`src/rtl/mac_result_drain.sv`:
```
// mac_result_drain
// ----------------
// Output stage behind the bit-serial matrix MAC. It captures one M x N tile of
// 32-bit signed accumulator results, then streams the elements out in row-major
// order. Each element is arithmetic-right-shifted by the captured shift amount
// and saturated to OUT_WIDTH signed bits.
//
// Optional feature macro: MAC_RESULT_ROUNDING_EN
//   defined   : round half toward +inf (adds 2^(s-1) before the shift)
//   undefined : floor / pure truncation, no rounding adder
//
// Handshake semantics (both sides): a transfer happens on the rising clk_i edge
// where valid and ready are both high. Once valid_out is high, data_out, idx_m,
// idx_n and last_out hold until a transfer happens.
//
// Ports
//   clk_i        clock, rising edge
//   rst_i        synchronous reset, active-high
//   valid_in     MAC tile valid
//   ready_in     tile accepted on valid_in & ready_in
//   D_in         M*N*32 flat tile; element (m,n) at bits [(m*N+n)*32 +: 32]
//   shift_i      right-shift amount, sampled with the tile
//   valid_out    element valid
//   ready_out    downstream ready
//   data_out     requantized signed element
//   idx_m/idx_n  row/column of data_out
//   last_out     high with the final element of a tile
//   state_dbg_o  FSM state (0 = IDLE, 1 = DRAIN)
module mac_result_drain #(
  parameter int M         = 2,
  parameter int N         = 2,
  parameter int OUT_WIDTH = 8
) (
  input  logic                                clk_i,
  input  logic                                rst_i,
  input  logic                                valid_in,
  output logic                                ready_in,
  input  logic [M*N*32-1:0]                   D_in,
  input  logic [4:0]                          shift_i,
  output logic                                valid_out,
  input  logic                                ready_out,
  output logic [OUT_WIDTH-1:0]                data_out,
  output logic [((M > 1) ? $clog2(M) : 1)-1:0] idx_m,
  output logic [((N > 1) ? $clog2(N) : 1)-1:0] idx_n,
  output logic                                last_out,
  output logic                                state_dbg_o
);

  localparam int IW_M = (M > 1) ? $clog2(M) : 1;
  localparam int IW_N = (N > 1) ? $clog2(N) : 1;
  localparam logic signed [32:0] MAX_V = (33'sd1 <<< (OUT_WIDTH - 1)) - 33'sd1;
  localparam logic signed [32:0] MIN_V = -(33'sd1 <<< (OUT_WIDTH - 1));

  typedef enum logic {
    IDLE  = 1'b0,
    DRAIN = 1'b1
  } state_e;

  state_e            state_q;
  logic [M*N*32-1:0] buf_q;
  logic [4:0]        shift_q;
  logic [IW_M-1:0]   idx_m_q, idx_m_d;
  logic [IW_N-1:0]   idx_n_q, idx_n_d;

  logic at_last_n, at_last_m;
  logic take_w, xfer_w;

  assign at_last_n   = (idx_n_q == IW_N'(N - 1));
  assign at_last_m   = (idx_m_q == IW_M'(M - 1));
  assign valid_out   = (state_q == DRAIN);
  assign last_out    = valid_out & at_last_n & at_last_m;
  // During DRAIN the next tile may only be taken in the final handshake cycle,
  // which keeps tiles back-to-back without ever looking at valid_in.
  assign ready_in    = (state_q == IDLE) | (last_out & ready_out);
  assign take_w      = valid_in & ready_in;
  assign xfer_w      = valid_out & ready_out;
  assign idx_m       = idx_m_q;
  assign idx_n       = idx_n_q;
  assign state_dbg_o = state_q;

  // Row-major index advance.
  always_comb begin
    idx_n_d = idx_n_q + IW_N'(1);
    idx_m_d = idx_m_q;
    if (at_last_n) begin
      idx_n_d = '0;
      idx_m_d = idx_m_q + IW_M'(1);
    end
  end

  always_ff @(posedge clk_i) begin
    if (rst_i) begin
      state_q <= IDLE;
      buf_q   <= '0;
      shift_q <= '0;
      idx_m_q <= '0;
      idx_n_q <= '0;
    end else if (take_w) begin
      // Covers both the IDLE capture and the capture on the last handshake.
      state_q <= DRAIN;
      buf_q   <= D_in;
      shift_q <= shift_i;
      idx_m_q <= '0;
      idx_n_q <= '0;
    end else if (xfer_w) begin
      if (last_out) begin
        state_q <= IDLE;
        idx_m_q <= '0;
        idx_n_q <= '0;
      end else begin
        idx_m_q <= idx_m_d;
        idx_n_q <= idx_n_d;
      end
    end
  end

  // Requantization of the currently selected element. 33-bit signed keeps the
  // rounding addition free of overflow.
  logic [31:0]        elem_w;
  logic signed [32:0] x_ext, sum_w, y_w;
`ifdef MAC_RESULT_ROUNDING_EN
  logic signed [32:0] rnd_w;
`endif

  always_comb begin
    elem_w = buf_q[(int'(idx_m_q) * N + int'(idx_n_q)) * 32 +: 32];
    x_ext  = signed'({elem_w[31], elem_w});
`ifdef MAC_RESULT_ROUNDING_EN
    rnd_w  = (shift_q != 5'd0) ? (33'sd1 <<< (shift_q - 5'd1)) : 33'sd0;
    sum_w  = x_ext + rnd_w;
`else
    sum_w  = x_ext;
`endif
    y_w    = sum_w >>> shift_q;
    if (y_w > MAX_V) begin
      data_out = MAX_V[OUT_WIDTH-1:0];
    end else if (y_w < MIN_V) begin
      data_out = MIN_V[OUT_WIDTH-1:0];
    end else begin
      data_out = y_w[OUT_WIDTH-1:0];
    end
  end

endmodule

```
`config.mk`:
```
export PLATFORM = ihp-sg13g2
export DESIGN_NAME = mac_result_drain
export DESIGN_NICKNAME = d
export VERILOG_FILES = /design/src/rtl/mac_result_drain.sv
export SDC_FILE = /design/constraint.sdc
export NUM_CORES = 1
export LEC_CHECK = 0
export BUFFER_PORTS_ARGS = -buffer_cell sg13g2_buf_2
export CORE_UTILIZATION = 42
export CTS_BUF_LIST = sg13g2_buf_8
export DETAILED_ROUTE_END_ITERATION = 8
export PLACE_DENSITY = 0.66
export SLEW_MARGIN = 0
export SYNTH_ARGS = -nofsm -noshare
export SYNTH_HDL_FRONTEND = slang
export SYNTH_SLANG_ARGS = --single-unit
```
`constraint.sdc`:
```
create_clock -name clk_i -period 5.6 [get_ports clk_i]
set_input_delay 1.12 -clock clk_i [delete_from_list [all_inputs] [get_ports clk_i]]
set_output_delay 1.12 -clock clk_i [all_outputs]
set_load 0.02 [all_outputs]
```
### Yosys cells after proc, flatten, opt, wreduce, memory -nomap -nowiden

Index checks and enable logic that the tools add are counted.

* flip-flop bits (word level): 136
* input port bits: 137
* logic and storage cells: 34

* add/subtract/negate cells: 3
* magnitude comparators: 2
* shifts and indexed selects: 2
* multiplexer cells: 9
* bitwise logic cells: 7
* reduce and logical (&&, ||, !) cells: 6

Operators with widths (number)
* variable part select 128 x 9 -> 32 bit: 1
* greater-than comparator 33 x 8 -> 1 bit, second input constant: 1
* < comparator 33 x 8 -> 1 bit, second input constant: 1
* >>> shifter 32 x 5 -> 33 bit: 1
* two-way mux 8 bit: 2
* two-way mux 1 bit: 7
* nonzero test 2 bit: 3
* AND 1 bit: 5
* AND reduction 2 bit: 2
* adder 2 x 1 -> 3 bit: 1
* adder 1 bit, second input constant: 2
* OR reduction 2 bit: 1
* inverter 1 bit: 1
* bitwise OR 1 bit: 1

### Longest topological paths before layout

Gate-level depths: netlist of run 1.

* depth after elaboration: 7
* depth in mapped cells: 14
* depth with buffers taken out: 9

### Worst setup path before layout of run 1

Ideal clock, no wire load.

* path kind: reg-to-output
* from: reg shift_q[1]
* to: out data_out[6]
* arrival: 1.820 ns
* required time: 4.480 ns
* slack: 2.660 ns
* cell stages (with the launch flop): 14
* path buffers: 4
* path through: dfrbpq_1 buf_16 buf_8 buf_8 mux4_1 mux2_1 mux4_1 and2_1 nor4_1 nand4_1 o21ai_1 a21o_2 buf_8 a21oi_2

* word-level cells in the longest chain between the ends: 4
* elaborated cells between the ends (all ways): 5

RTL lines
* from (decl): RTL line 61 `logic [4:0] shift_q;`
* from (signal assigned): RTL line 102 `shift_q <= shift_i;`
* >>> shifter 32 x 5 -> 33 bit *: RTL line 134 `y_w = sum_w >>> shift_q;`
* < comparator 33 x 8 -> 1 bit: RTL line 137 `end else if (y_w < MIN_V) begin`
* two-way mux 8 bit: RTL line 137
* two-way mux 8 bit *: RTL line 135 `if (y_w > MAX_V) begin`
* to (decl): RTL line 42 `output logic [OUT_WIDTH-1:0] data_out,`

Every way passes the cells marked *; elsewhere a longest branch is shown, timed or not.

### Worst setup path after layout of run 1

* from: reg shift_q[1]
* to: out data_out[3]

Same word-level chain as after synthesis.

==> results_dict.tcl, run 1 <==
set metrics [dict create \
    tritoncts "done" \
    max-clock-path-buffers 3 \
    clkTransAtPathRegs_ps 30 \
    netlist_instances 989 \
    dr.pass1.iters 4 \
    ys_ff_latch 136 \
    clock_latency_ps 300 \
    via_count 8317 \
    pin_count 151 \
    finalSetupViolations 0 \
    ant_nets 0 \
    grt_usage_pct 9.28 \
    fin_crit_ps 4220 \
    ys.flop_type "dfrbpq_1" \
    drt_first_iter_violations 440 \
    slew_viol_final 0 \
    wirelength_mm 39.2 \
    critPathKind "flop to output pin" \
    cts.sinks 136 \
    yosys_warnings 1 \
    overflow 0 \
    reg2reg_depth 13 \
    rr_startpoint "idx_m$_SDFFE_PP0P_" \
    gp_congestion 0.533 \
    ys_seq_area_share_pct 38.8 \
    yosysTopAreaCellShare_pct 38.8 \
    cp.arrival_ps 3100 \
    power.share.sequential_pct 51.3 \
    first_global_vias 8850 \
    grt_pass1_wl_mm 60.3 \
    violations "fanout limit" \
    grt_start_max_net_pins 17 \
    clockPowerShare_pct 35.1 \
    area_delta_synth_final_pct 19.9 \
    hold_start "buf_q[101]$_SDFFE_PP0P_" \
    postCtsSetupBuffers 0 \
    startpoint "shift_q[1]$_SDFFE_PP0P_" \
    wl_per_cell_um 28.9 \
    worstPathRequired_ps 4480 \
    path_max_fanout 8 \
    status "complete, but fails checks" \
    cts_buffers 49 \
    postCtsHoldBufs 0 \
    row_count 53 \
    worst_pin_slew_ps 368 \
    dieArea_um2 56300 \
    power_density_nw_per_um2 134 \
    fillers 2333 \
    skew_ps 9.15 \
    via_per_inst 6.13 \
    drive_gt1_share_pct 15.5 \
    portBuffers 150 \
    die_w_um 237 \
    num-nets-final 1487 \
    rsz0062_at_grt "false" \
    rrSetupSlack_ps 3260 \
    p_comb_share_pct 13.5 \
    synth_common_cells "nand2_1 (292), a21oi_1 (157), dfrbpq_1 (136)" \
    cts_resized 0 \
    hpwlAfterDp_mm 32.4 \
    endpoint "data_out[3]" \
    h-tree-depth 5 \
    antenna_found_initial 0 \
    finalPower_mw 2.75 \
    synthTopCellsByArea "dfrbpq_1 (39%), mux4_1 (20%), nand2_1 (12%)" \
    netSwitchingPower_mw 0.544 \
    relSlewSlack_pct 85.3 \
    ir_worst_vdd_mv 2.33 \
    yosysMostFrequentCell "nand2_1" \
    nWellTaps 0 \
    cp-start-kind "flop" \
    p_sw_share_pct 19.8 \
    start_util_pct 42.5 \
    core_area_um2 40400 \
    p_int_mw 2.21 \
    p_leak_nw 1330 \
    period_share_pct 75.3 \
    fmax_ghz 0.237 \
    drc 0 \
    synth_area_leader_cell "dfrbpq_1" \
    max_cap_violations 0 \
    hp-class "flop to flop" \
    drv_fanout 1 \
    endpoint_kind "output pin" \
    antenna_cells 0 \
    synth_cell_type_count 34 \
    syn-cell-area_um2 17200 \
    finalSetupTns_ps 0 \
    finalHoldViolCount 0 \
    cts-root-buf "buf_8" \
    postSynthAreaPerCell_um2 17.4 \
    reg2reg_to "buf_q[95]$_SDFFE_PP0P_" \
    die_height_um 237 \
]
-- cell families after synthesis --
logic type / synth area share, %
compound gates: 11.4
buf+inv: 6.15
flops: 38.8
mux: 25.9
other cells: 0.0422
simple gates: 17.8
-- critical path, cell delays in order (launching register included) --
cell	delay, ps
dfrbpq_1	220
buf_1	170
buf_1	320
buf_1	310
mux4_1	360
mux4_1	240
nand2_1	60
nand4_1	210
a221oi_1	240
nand4_1	150
a21oi_1	110
a21o_2	200
a21oi_2	80
buf_2	120
-- how the worst min path moves through the flow --
stage,endpoint,slack [ps],depth (start not counted)
floorplan,buf_q[32]$_SDFFE_PP0P_,280,2
global placement,buf_q[96]$_SDFFE_PP0P_,290,2
detailed placement,buf_q[97]$_SDFFE_PP0P_,290,2
CTS,buf_q[97]$_SDFFE_PP0P_,300,2
global route,buf_q[66]$_SDFFE_PP0P_,320,2
finish,buf_q[101]$_SDFFE_PP0P_,300,2
-- metrics by stage --
step	hold slack, ps	worst slack, ps	util (%)	std cells	instance area, um2
floorplan	277	2660	-	1124	18200
global route	316	1180	51.0	1356	20600
detailed placement	292	1750	48.0	1299	19400
finish	301	1380	51.0	1356	20600
global placement	289	1860	48.0	1299	19400
CTS	299	1410	51.0	1356	20600
-- power groups by stage --
stage | clock [mW] | sequential, mW | combinational (mW)
floorplan | 0 | 1.41 | 0.275
global placement | 0 | 1.42 | 0.364
detailed placement | 0 | 1.42 | 0.368
CTS | 0.973 | 1.41 | 0.369
global route | 1.02 | 1.42 | 0.405
finish | 0.967 | 1.41 | 0.372
-- state kept, by name, indices dropped and copies added (netlist names) --
name / flops
shift_q: 5
buf_q: 128
idx_n: 1
idx_m: 1
state_dbg_o: 1
-- layer usage --
layer	up-vias	track usage (%)	wire, um
Metal3	219	15.1	17500
Metal1	4327	-	-
Metal2	3765	22.5	20300
Metal4	6	0.247	1350
Metal5	-	0	23
-- final cells by class --
cell class	instances	area (um2)	share of cell area (%)
Clock buffer	49	1160	5.61
Clock inverter	8	43.5	0.211
Inverter	10	56.2	0.273
Multi-Input combinational cell	746	9460	45.9
Sequential cell	136	6660	32.3
Tie cell	136	987	4.79
Timing Repair Buffer	271	2240	10.9
-- cell usage in the layout (no fill, tap or decap) --
cell type  count
a21o_1         3
a21oi_2        8
nand3_1       11
nand2b_1       9
or2_1          6
nor3_1        10
a21o_2         1
nor2_1        33
or4_1          1
nor4_2         1
dfrbpq_1     136
a221oi_1       2
tiehi        136
buf_2        150
mux4_1        89
a22oi_1       15
and4_1         1
nor4_1         4
nor2b_1        4
nand4_1       10
mux2_1        58
inv_2          1
and2_1         6
o21ai_1       19
and3_1         2
or3_1          3
nand3b_1       1
buf_1        121
nand2_1      292
buf_8         49
inv_1         17
a21oi_1      157
Note: power is estimated with default switching activity, not from simulation.
==> run 2, diff against run 1 <==
--- a/config.mk
+++ b/config.mk
@@ -5,6 +5,7 @@
 export SDC_FILE = /design/constraint.sdc
 export NUM_CORES = 1
 export LEC_CHECK = 0
+export ABC_AREA = 1
 export BUFFER_PORTS_ARGS = -buffer_cell sg13g2_buf_2
 export CORE_UTILIZATION = 42
 export CTS_BUF_LIST = sg13g2_buf_8
==> constraint.sdc (replaced) <==
create_clock -name clk_i -period 4.4 [get_ports clk_i]
set_input_delay 0.88 -clock clk_i [delete_from_list [all_inputs] [get_ports clk_i]]
set_output_delay 0.88 -clock clk_i [all_outputs]
set_load 0.02 [all_outputs]
==> run 2 against run 1 <==
  * The run still ends with fanout limit unresolved
  * Synthesized cell count rose by 27%
  * Critical path type unchanged
  * Sequential share of layout area is 1.6 points higher
  * Combinational power increased by 42%
  * Non-clock buffer count is 13 higher
  * Synthesized area decreased by 4.8%
  * Largest cell class unchanged
  * Final cell count rose by 20%
  * Die area down 4.1%
==> results_dict.tcl, run 2 <==
set metrics [dict create \
    status "complete, but fails checks" \
    violations "fanout limit" \
    rr_startpoint "idx_n$_SDFFE_PP0P_" \
    drt-metal2-wl_mm 19.0 \
    synth_mux_area_share_pct 0 \
    tritoncts "done" \
    top_regs "buf_q: 128 flops, shift_q: 5 flops" \
    cp.arrival_ps 2750 \
    yosysTopAreaCellShare_pct 40.7 \
    yosys_warnings 1 \
    p_comb_share_pct 14.7 \
    syn-cell-area_um2 16400 \
    grt_usage_pct 9.27 \
    reg2reg_depth 13 \
    synth_comb_area_leader "simple AND/OR/NAND/NOR gates" \
    power_density_nw_per_um2 183 \
    final_common_cell "nand2_1" \
    via_per_inst 5.54 \
    grt_start_max_net_pins 17 \
    drv_fanout 1 \
    seqCellArea_um2 6660 \
    fillers 2373 \
    cts.sinks 136 \
    wirelength_mm 37.7 \
    clockPowerShare_pct 34.5 \
    multi_input_area_um2 7600 \
    cts_buffers 49 \
    ir_worst_vdd_mv 6.10 \
    ys_seq_area_share_pct 40.7 \
    area_delta_synth_final_pct 20.0 \
    cpPeakStageDelay_ps 290 \
    worstPathRequired_ps 3520 \
    drt_first_iter_violations 488 \
    postCtsSetupBuffers 0 \
    p_sw_share_pct 22.0 \
    synthTopCellsByArea "dfrbpq_1 (41%), nand2_1 (11%), nand3_1 (10%)" \
    start_util_pct 43.1 \
    row_count 51 \
    hpwlAfterDp_mm 31.2 \
    clock_latency_ps 310 \
    yosysMostFrequentCell "nand2_1" \
    portBuffers 150 \
    drive_gt1_share_pct 16.5 \
    rsz0062_at_grt "false" \
    slew_viol_final 0 \
    synth_common_cells "nand2_1 (245), nand3_1 (185), a21oi_1 (164)" \
    dp.cells 1576 \
    nWellTaps 0 \
    regMostFlops "buf_q" \
    fmax_ghz 0.275 \
    critPathKind "flop to output pin" \
    p_int_mw 2.80 \
    path_max_fanout 8 \
    antenna_found_initial 0 \
    final_cell_mix "nand2_1 (245), nand3_1 (185), a21oi_1 (164)" \
    p_leak_nw 1220 \
    h-tree-depth 5 \
    fin_util_pct 51.7 \
    relSlewSlack_pct 90.1 \
    ys_ff_latch 136 \
    max_cap_violations 0 \
    pin_count 151 \
    startpoint "idx_n$_SDFFE_PP0P_" \
    overflow 0 \
    critPathTopFamily "simple AND/OR/NAND/NOR gates" \
    finalSetupViolations 0 \
    synth_area_leader_cell "dfrbpq_1" \
    netlist_instances 1253 \
    skew_ps 10.2 \
    max-clock-path-buffers 3 \
    wl_metal3_mm 17.6 \
    cpMostUsedCell "nand2_1" \
    cts_resized 0 \
    core_area_um2 37900 \
    ant_nets 0 \
    cp-start-kind "flop" \
    rrSetupSlack_ps 2200 \
    clkTransAtPathRegs_ps 20 \
    cp.depth 25 \
    dr.pass1.iters 4 \
    hp-class "flop to flop" \
    gp_congestion 0.562 \
    power.share.sequential_pct 50.9 \
    grt_pass1_wl_mm 58.7 \
    largest_reg_flops 128 \
    yosys.area_share.simple_pct 27.6 \
    first_global_vias 9257 \
    endpoint_kind "output pin" \
    reg2reg_to "buf_q[120]$_SDFFE_PP0P_" \
    die_w_um 232 \
    cts-root-buf "buf_8" \
    synth_xor_area_share_pct 0 \
    antenna_cells 0 \
    synth_compound_area_share_pct 18.8 \
    finalPower_mw 3.59 \
    num-nets-final 1764 \
    slowest_stage "dfrbpq_1" \
    finalHoldViolCount 0 \
    dieArea_um2 54000 \
    fin_crit_ps 3630 \
    via_count 9044 \
    postSynthAreaPerCell_um2 13.1 \
    timing.critical_path.buf_inv 5 \
    dr_wl_metal4_mm 1.15 \
    final_cells 1633 \
    worst_pin_slew_ps 248 \
    drc 0 \
    postCtsHoldBufs 0 \
    synth_cell_type_count 30 \
    endpoint "data_out[4]" \
    ys.flop_type "dfrbpq_1" \
    wl_per_cell_um 23.1 \
    period_share_pct 82.5 \
    finalSetupTns_ps 0 \
    netSwitchingPower_mw 0.792 \
    die_height_um 232 \
]
==> run 2: stage by stage <==
| step | hold slack (ps) | area [um2] | setup slack [ps] |
|---|---|---|---|
| 3_3_place_gp | 276 | 18400 | 1190 |
| 6_report | 285 | 19600 | 768 |
| 3_5_place_dp | 279 | 18400 | 1090 |
| 2_1_floorplan | 266 | 17300 | 1890 |
| 4_1_cts | 287 | 19600 | 740 |
| 5_1_grt | 299 | 19600 | 358 |
==> run 2: power by group through the flow <==
stage               combinational [mW]  clock (mW)  sequential [mW]
finish                           0.527        1.24             1.83
global route                     0.596        1.31             1.83
CTS                              0.523        1.25             1.83
detailed placement               0.521           0             1.84
global placement                 0.515           0             1.84
floorplan                        0.378           0             1.82
==> run 2: how the worst min path moves through the flow <==
| stage | startpoint | to | slack, ps | depth (start not counted) |
|---|---|---|---|---|
| after floorplan | buf_q[55]$_SDFFE_PP0P_ | buf_q[55]$_SDFFE_PP0P_ | 270 | 2 |
| after global placement | buf_q[67]$_SDFFE_PP0P_ | buf_q[67]$_SDFFE_PP0P_ | 280 | 2 |
| after detailed placement | buf_q[120]$_SDFFE_PP0P_ | buf_q[120]$_SDFFE_PP0P_ | 280 | 2 |
| after CTS | buf_q[120]$_SDFFE_PP0P_ | buf_q[120]$_SDFFE_PP0P_ | 290 | 2 |
| after global routing | buf_q[106]$_SDFFE_PP0P_ | buf_q[106]$_SDFFE_PP0P_ | 300 | 2 |
| final | buf_q[78]$_SDFFE_PP0P_ | buf_q[78]$_SDFFE_PP0P_ | 290 | 2 |
==> run 2: kinds of logic (layout without fill, tap and decap cells) <==
kind of cell	count (synthesis)	count (layout)
and+or+nand+nor	538	538
DFF	136	136
AOI/OAI and AO/OA	335	335
other	1	136
buffers and inverters	243	488
==> run 2: layout make-up <==
| cell class | instances | share of cell area [%] |
|---|---|---|
| clock inverter | 8 | 0.222 |
| multi-input combinational | 873 | 38.7 |
| inverter | 147 | 4.29 |
| clock buffer | 49 | 5.89 |
| timing repair buffer | 284 | 11.9 |
| sequential | 136 | 34.0 |
| tie | 136 | 5.03 |
==> run 2: worst min-delay path, cell delays in order, from the launching register on <==
cell and delay [ps]:
dfrbpq_1 170, inv_1 30, a21oi_1 50
==> run 2: routing by layer <==
metal	GRT usage, %	part of all wire [%]	up-vias
Metal5	0	0.0080	-
Metal4	0.194	3.0	2
Metal3	15.5	47	186
Metal2	22.0	50	4016
Metal1	-	-	4840
==> run 3, diff against run 2 <==
--- a/config.mk
+++ b/config.mk
@@ -5,7 +5,7 @@
 export SDC_FILE = /design/constraint.sdc
 export NUM_CORES = 1
 export LEC_CHECK = 0
-export ABC_AREA = 1
+export ABC_AREA = 0
 export BUFFER_PORTS_ARGS = -buffer_cell sg13g2_buf_2
 export CORE_UTILIZATION = 42
 export CTS_BUF_LIST = sg13g2_buf_8
==> constraint.sdc (replaced) <==
create_clock -name clk_i -period 3.54 [get_ports clk_i]
set_input_delay 0.708 -clock clk_i [delete_from_list [all_inputs] [get_ports clk_i]]
set_output_delay 0.708 -clock clk_i [all_outputs]
set_load 0.02 [all_outputs]
==> run 3 against run 2 <==
  * The flow still finishes with violations (fanout limit)
  * Core utilization down 0.40 points
  * Cell area up 5.6%
  * Clock power up 24%
  * First-iteration DRC count down 7.4%
  * Sequential cell count unchanged
  * Critical path depth down 14
  * Sequential power up 22%
  * Sequential share of layout area down 1.8 points
  * Combinational power up 12%
  * Critical path type unchanged
  * Highest routed layer unchanged
==> results_dict.tcl, run 3 (same netlist as run 1, synthesis figures left out) <==
set metrics [dict create \
    clkTransAtPathRegs_ps 20 \
    ir_worst_vdd_mv 2.37 \
    status "complete, but fails checks" \
    placed_cell_area_um2 19500 \
    area_delta_synth_final_pct 20.6 \
    tritoncts "done" \
    final_common_cell "nand2_1" \
    postCtsHoldBufs 0 \
    max_cap_violations 0 \
    portBuffers 150 \
    row_count 53 \
    pin_count 151 \
    hp-class "flop to flop" \
    grt_start_max_net_pins 17 \
    drt_first_iter_violations 452 \
    wl_per_cell_um 28.9 \
    p_leak_nw 1330 \
    worstPathCellList "buf_1, mux4_1, mux2_1, a22oi_1, nand4_1, nor4_1, nand4_1, o21ai_1, a21o_2, a21oi_2, buf_2" \
    slew_viol_final 0 \
    cpPeakStageDelay_ps 330 \
    postCtsSetupBuffers 0 \
    cts-root-buf "buf_8" \
    nWellTaps 0 \
    die_height_um 237 \
    via_count 8395 \
    critPathTopFamily "simple AND/OR/NAND/NOR gates" \
    first_global_vias 8911 \
    worst_pin_slew_ps 550 \
    grt_usage_pct 9.31 \
    wirelength_mm 39.5 \
    h-tree-depth 5 \
    worstPathRequired_ps 2830 \
    timing.critical_path.buf_inv 2 \
    ant_nets 0 \
    critPathKind "flop to output pin" \
    finalSetupViolations 0 \
    num-nets-final 1499 \
    via_per_inst 6.14 \
    finalPower_mw 4.36 \
    violations "fanout limit" \
    skew_ps 17.7 \
    endpoint_kind "output pin" \
    dr.pass1.iters 5 \
    period_share_pct 94.8 \
    grt_pass1_wl_mm 60.6 \
    overflow 0 \
    path_max_fanout 7 \
    clock_latency_ps 310 \
    power_density_nw_per_um2 211 \
    cts_resized 0 \
    start_util_pct 42.5 \
    fin_crit_ps 3360 \
    largest_reg_flops 128 \
    slowest_stage "buf_1" \
    drive_gt1_share_pct 16.7 \
    hpwlAfterDp_mm 32.7 \
    final_cell_area_um2 20700 \
    cp.arrival_ps 2650 \
    max-clock-path-buffers 3 \
    fmax_ghz 0.298 \
    cpMostUsedCell "nand4_1" \
    finalHoldViolCount 0 \
    dp.cells 1311 \
    dieArea_um2 56300 \
    regMostFlops "buf_q" \
    gp_congestion 0.533 \
    top_regs "buf_q: 128 flops, shift_q: 5 flops" \
    cp-start-kind "flop" \
    cts_buffers 49 \
    final_cells 1368 \
    antenna_cells 0 \
    rsz0062_at_grt "false" \
    cts.sinks 136 \
    finalSetupTns_ps 0 \
    drv_fanout 1 \
    drc 0 \
    relSlewSlack_pct 78.1 \
    die_w_um 237 \
    core_area_um2 40400 \
    antenna_found_initial 0 \
    final_cell_mix "nand2_1 (292), buf_2 (169), a21oi_1 (157)" \
]
==> run 3: cell types whose count changed in the layout (fill, tap and decap cells not counted), sizes merged, moves of 6 or more <==
cell	delta
a22oi	+6
or2	+6
nand4	+10
o21ai	-139
mux2	+58
nand2	-10
inv	-137
nand3	-174
mux4	+89
==> run 3: final timing paths <==
| check | endpoint | slack [ps] | startpoint | cells after the start |
|---|---|---|---|---|
| hold reg to reg | buf_q[102]$_SDFFE_PP0P_ | 300 | buf_q[102]$_SDFFE_PP0P_ | 2 |
| setup / recovery | data_out[6] | 180 | shift_q[1]$_SDFFE_PP0P_ | 11 |
| setup reg to reg | shift_q[1]$_SDFFE_PP0P_ | 700 | idx_m$_SDFFE_PP0P_ | 12 |
| hold / removal | buf_q[102]$_SDFFE_PP0P_ | 300 | buf_q[102]$_SDFFE_PP0P_ | 2 |
==> run 3: power by group <==
group,internal [mW],switching (mW)
Sequential,2.18,0.0543
Clock,1.02,0.519
Combinational,0.294,0.295
==> run 3: layout make-up <==
type                    count  area (um2)
inverters                  10        56.2
repair buffers            283        2360
multi-input cells         746        9460
clock buffers              49        1160
flip-flops and latches    136        6660
fillers                  2338       19700
clock inverters             8        43.5
tie cells                 136         987
==> run 3: worst reg2reg max path, stage by stage, from the launching register on <==
cell and delay [ps]:
dfrbpq_1 260, buf_2 150, buf_1 200, buf_2 190, buf_1 200, buf_1 240, buf_1 140, nand3_1 110
a21oi_1 470, buf_1 230, buf_1 190, nand2_1 150, a21oi_1 160
==> run 3: through the flow <==
stage	util, %	hold WS [ps]	setup WS [ps]
after floorplan	-	277	1010
after detailed placement	48.3	295	499
after global placement	48.3	290	581
after global routing	51.3	322	36.1
final	51.3	302	183
after CTS	51.3	302	170
==> run 3: layer usage <==
| layer | vias up | GRT usage, % | wire [um] |
|---|---|---|---|
| Metal1 | 4354 | - | - |
| Metal2 | 3846 | 22.7 | 20500 |
| Metal3 | 193 | 14.9 | 17600 |
| Metal4 | 2 | 0.332 | 1440 |
| Metal5 | - | 0 | 19 |
